### config.mk
export PLATFORM = ihp-sg13g2
export DESIGN_NAME = game_state_ctrl
export DESIGN_NICKNAME = d
export VERILOG_FILES = /design/src/rtl/game_state_ctrl.sv
export SDC_FILE = /design/constraint.sdc
export NUM_CORES = 1
export LEC_CHECK = 0
export BUFFER_PORTS_ARGS = -buffer_cell sg13g2_buf_2
export CAP_MARGIN = 5
export CELL_PAD_IN_SITES_DETAIL_PLACEMENT = 1
export CELL_PAD_IN_SITES_GLOBAL_PLACEMENT = 2
export CORE_MARGIN = 20
export CORE_UTILIZATION = 43
export DETAILED_ROUTE_END_ITERATION = 10
export GPL_TIMING_DRIVEN = 0
export HOLD_SLACK_MARGIN = 0.08
export PLACE_DENSITY_LB_ADDON = 0.2
export SLEW_MARGIN = 0
export SYNTH_ARGS = -nofsm -noshare
export SYNTH_HDL_FRONTEND = slang
export SYNTH_SLANG_ARGS = --single-unit
### constraint.sdc
create_clock -name clk -period 2 [get_ports clk]
set_input_delay 0.6 -clock clk [delete_from_list [all_inputs] [get_ports clk]]
set_output_delay 0.6 -clock clk [all_outputs]
set_load 0.02 [all_outputs]
### src/rtl/game_state_ctrl.sv
// rtl/game_state_ctrl.sv - game flow controller committing screen changes on vblank rising edges
package vga_pkg;
  typedef enum logic [1:0] {
    START    = 2'd0,
    GAME     = 2'd1,
    PLAYER_1 = 2'd2,
    PLAYER_2 = 2'd3
  } state;
endpackage

module game_state_ctrl
  import vga_pkg::*;
#(
  parameter int WIN_HOLD_FRAMES = 300,
  parameter int SYNC_STAGES     = 2
) (
  input  logic clk,
  input  logic rst,
  input  logic start_btn,
  input  logic p1_win,
  input  logic p2_win,
  input  logic vblnk,
  output state screen,
  output logic game_rst,
  output logic screen_chg
);

  localparam int CW = $clog2(WIN_HOLD_FRAMES + 1);
  localparam logic [CW-1:0] CNT_MAX = CW'(WIN_HOLD_FRAMES - 1);

  logic [SYNC_STAGES-1:0] sync_q, sync_d;
  logic                   btn_q, btn_d;
  logic                   vblnk_q, vblnk_d;
  logic                   pending_q, pending_d;
  state                   target_q, target_d;
  logic                   p1_lat_q, p1_lat_d;
  logic                   p2_lat_q, p2_lat_d;
  logic [CW-1:0]          frame_cnt_q, frame_cnt_d;
  state                   screen_q, screen_d;
  logic                   game_rst_q, game_rst_d;
  logic                   screen_chg_q, screen_chg_d;

  logic start_evt;
  logic vblnk_rise;
  logic commit;
  logic p1_any;
  logic p2_any;
  logic on_win_screen;

  assign start_evt     = sync_q[SYNC_STAGES-1] & ~btn_q;
  assign vblnk_rise    = vblnk & ~vblnk_q;
  assign commit        = vblnk_rise & pending_q;
  assign p1_any        = p1_lat_q | p1_win;
  assign p2_any        = p2_lat_q | p2_win;
  assign on_win_screen = (screen_q == PLAYER_1) || (screen_q == PLAYER_2);

  // Next-state: button sync, request capture, frame-boundary commit, hold counter
  always_comb begin
    sync_d       = {sync_q[SYNC_STAGES-2:0], start_btn};
    btn_d        = sync_q[SYNC_STAGES-1];
    vblnk_d      = vblnk;
    pending_d    = pending_q;
    target_d     = target_q;
    p1_lat_d     = p1_lat_q;
    p2_lat_d     = p2_lat_q;
    frame_cnt_d  = frame_cnt_q;
    screen_d     = screen_q;
    game_rst_d   = 1'b0;
    screen_chg_d = 1'b0;

    // Win flags are only meaningful while a game is running.
    if (screen_q == GAME) begin
      p1_lat_d = p1_any;
      p2_lat_d = p2_any;
    end

    if (commit) begin
      // The pending request was raised on an earlier cycle; apply it now.
      screen_d     = target_q;
      pending_d    = 1'b0;
      screen_chg_d = 1'b1;
      game_rst_d   = (target_q == GAME);
      frame_cnt_d  = '0;
      if (target_q != GAME) begin
        p1_lat_d = 1'b0;
        p2_lat_d = 1'b0;
      end
    end else begin
      if (vblnk_rise && on_win_screen && (frame_cnt_q != CNT_MAX)) begin
        frame_cnt_d = frame_cnt_q + CW'(1);
      end
      // Only one request may be outstanding; later events are dropped.
      if (!pending_q) begin
        unique case (screen_q)
          START: begin
            if (start_evt) begin
              pending_d = 1'b1;
              target_d  = GAME;
            end
          end
          GAME: begin
            if (p1_any || p2_any) begin
              pending_d = 1'b1;
              target_d  = p1_any ? PLAYER_1 : PLAYER_2;
            end
          end
          PLAYER_1, PLAYER_2: begin
            if (start_evt || (vblnk_rise && (frame_cnt_q == CNT_MAX))) begin
              pending_d = 1'b1;
              target_d  = START;
            end
          end
          default: screen_d = START;
        endcase
      end
    end
  end

  // State register with asynchronous reset
  always_ff @(posedge clk or posedge rst) begin
    if (rst) begin
      sync_q       <= '0;
      btn_q        <= 1'b0;
      vblnk_q      <= 1'b0;
      pending_q    <= 1'b0;
      target_q     <= START;
      p1_lat_q     <= 1'b0;
      p2_lat_q     <= 1'b0;
      frame_cnt_q  <= '0;
      screen_q     <= START;
      game_rst_q   <= 1'b0;
      screen_chg_q <= 1'b0;
    end else begin
      sync_q       <= sync_d;
      btn_q        <= btn_d;
      vblnk_q      <= vblnk_d;
      pending_q    <= pending_d;
      target_q     <= target_d;
      p1_lat_q     <= p1_lat_d;
      p2_lat_q     <= p2_lat_d;
      frame_cnt_q  <= frame_cnt_d;
      screen_q     <= screen_d;
      game_rst_q   <= game_rst_d;
      screen_chg_q <= screen_chg_d;
    end
  end

  assign screen     = screen_q;
  assign game_rst   = game_rst_q;
  assign screen_chg = screen_chg_q;

endmodule

==> metrics <==
max-fanout violation count 0; final cycle utilization of the critical path around 70%; die height 103 microns; 1st-iter DRT viols 14; Max-slew headroom about nine tenths; latest clock arrival within the worst-skew pair around 200 ps; # placed instances between 90 and 100; Compound-Gate Fraction of Synth Area 5.12%; Core ar. ~3500 sq um; power per cell area 571 nW/um^2; CP Data Required Time ~2100 ps; TAP cells 0; GR Overflow Total 0; share of cells above drive strength 1 about 17%; clock sink total 22; largest area contributor in the netlist dfrbpq_1; cell-internal power between 0.8 and 0.9 mW; Starting Density 48.1%; setup tns final 0 ps; Boundary Pins 10; Final HPWL DP between 1.5 and 2 mm; post-synthesis xor/xnor area fraction 5.12%; Final Hold Vio Count 0; simple-gate share of the synthesized area around 20%; sw frac between 20% and 30%; combinational share of power around 15%; H-Tree Depth 2; Hold Buf Count CTS 0; fin cells around 100; CTS Buffer Depth 2; post-route ant nets 0; fin. max-slew vios 0; Synth Register Bits 22; Max Fclk ~720 MHz; Die ar. between 10000 and 15000 sq um; Seq/Total Area, Yosys a little under two thirds; min Tclk post-route about 1400 ps; FP Rows 15; Final Setup Violations 0; ANT cells 0; Leak around 100 nW; most common cell after layout, fill and taps aside dfrbpq_1; post-CTS setup buffers 0; register share of total power a little under three quarters; sw power 0.224 mW; DRC 0; YS warnings 1; main flop type after synthesis dfrbpq_1; Crit. End Element flop; P&R area growth vs syn 10.2%; Fillers around 230; WS Path Type in -> reg; WP data arrival between 1000 and 1500 ps; RSZ-0062 raised after global routing no; synthesized area per cell 21.0 sq um; largest net degree at the start of global routing 9; Synth top area share ~63%; Avg WL per Cell approximately 25 microns; Slew @ Worst Pin about 230 ps; largest family of logic cells by synthesized area simple AND/OR/NAND/NOR gates; CP cell instances buf_2 > nor2b_2 > and4_1 > a221oi_1 > nor2_2 > mux2_1; Port Buf Inserts 9; Max-Cap Viols 0; Netlist Area Pre-Place 1700 sq um; post-synth net total 87; Total Routing Usage GR 3.83%; initial antenna violation count 0; Syn Inst Count between 80 and 90; Clock power frac around 14%; NumNets Final 108; worst hold path class reg -> reg; Worst VDD drop around 3 mV; CTS buffer count 5; startpoint types primary input; ranking of synthesized cells by area dfrbpq_1, mux2_1, nor2_1; flop2flop setup slack 900 ps; number of global-route vias before repair between 600 and 700; Worst-path clk slew approximately 70 ps; 1st-pass router iterations 3; max incr delay on CP ~240 ps; Die X 103 microns; Cell variety after synth 23; root buf cell buf_2; CTS resizes 0; most frequent cells in the layout dfrbpq_1, buf_2, nor2_1, inv_1; status finished, final reports clean; multiplexer share of the synthesized area 4.27%; first-pass GRT wire length around 4.3 mm; Clock Skew 12.1 ps; multi-input logic area just under 600 sq um; vias per cell approximately 6.0; CTS tree built; Placer Congestion around 0.47; maximum fanout along the worst path 5; Crit-path slowest cell and4_1; vias post-DR 610; drt total wl 2.60 mm; register area between 1000 and 1500 sq um
sequential cells by signal, indices dropped and copies added (netlist names):
signal and count:
frame_cnt_q 9, screen 2, sync_q 2, target_q 2, btn_q 1, game_rst 1
p1_lat_q 1, p2_lat_q 1, pending_q 1, screen_chg 1, vblnk_q 1
final timing paths:
path                            depth (start not counted)             startpoint                    endpoint
worst max register to register                          5  screen[1]$_DFFE_PP0P_  frame_cnt_q[7]$_DFFE_PP0P_
min in group asynchronous                               3                    rst     target_q[0]$_DFFE_PP0P_
max in group asynchronous                               4                    rst        screen_chg$_DFF_PP0_
worst min-delay path                                    0    sync_q[0]$_DFF_PP0_         sync_q[1]$_DFF_PP0_
worst min register to register                          0    sync_q[0]$_DFF_PP0_         sync_q[1]$_DFF_PP0_
worst max-delay path                                    6                  vblnk     target_q[0]$_DFFE_PP0P_
cell families after synthesis:
family	after synthesis
AND/OR/NAND/NOR	34
AO/OA/AOI/OAI	9
buffers and inverters	6
XOR/XNOR	6
flip-flops	22
multiplexers	4
power groups by stage:
stage	sequential [mW]	combinational, mW	clock (mW)
final	0.768	0.157	0.145
after global routing	0.777	0.177	0.164
after CTS	0.770	0.163	0.149
after detailed placement	0.780	0.161	0
after global placement	0.776	0.153	0
after floorplan	0.777	0.101	0
through the flow:
stage	setup WS [ps]	utilization [%]	hold WS [ps]	instance area (sq um)	total power, mW
2_1_floorplan	606	-	184	1700	0.878
3_3_place_gp	436	50.4	193	1780	0.928
3_5_place_dp	419	51.4	188	1820	0.941
4_1_cts	596	53.0	212	1870	1.08
5_1_grt	517	53.0	222	1870	1.12
6_report	615	53.0	207	1870	1.07
cell usage after synthesis (2+ instances only):
cell / count
a21oi_1: 6
and3_1: 2
and4_1: 3
dfrbpq_1: 22
inv_1: 5
mux2_1: 4
nand2_1: 3
nand2b_1: 2
nand3_1: 3
nor2_1: 8
nor2b_1: 4
nor3_1: 3
o21ai_1: 2
xnor2_1: 3
xor2_1: 3
worst max-delay path: cells and delay by family:
kind / cells / cell delay [ps]
muxes: 1 / 180
and+or+nand+nor: 3 / 500
AOI/OAI and AO/OA: 1 / 130
buffers and inverters: 1 / 60
cell type report:
type	instances	area share, %
buffer	1	0.387
clock buffer	5	2.42
clock inverter	2	0.581
inverter	5	1.45
multi-input combinational	53	31.4
sequential	22	57.5
timing repair buffer	14	6.29
layer usage:
metal | part of all wire [%] | track usage (%) | up-vias | routed length, microns
Metal4 | 0.038 | 0 | 0 | 1
Metal2 | 56 | 9.55 | 271 | 1440
Metal1 | - | - | 337 | -
Metal5 | 0 | 0 | - | 0
Metal3 | 44 | 6.20 | 2 | 1150
(Power assumes the default switching activity.)
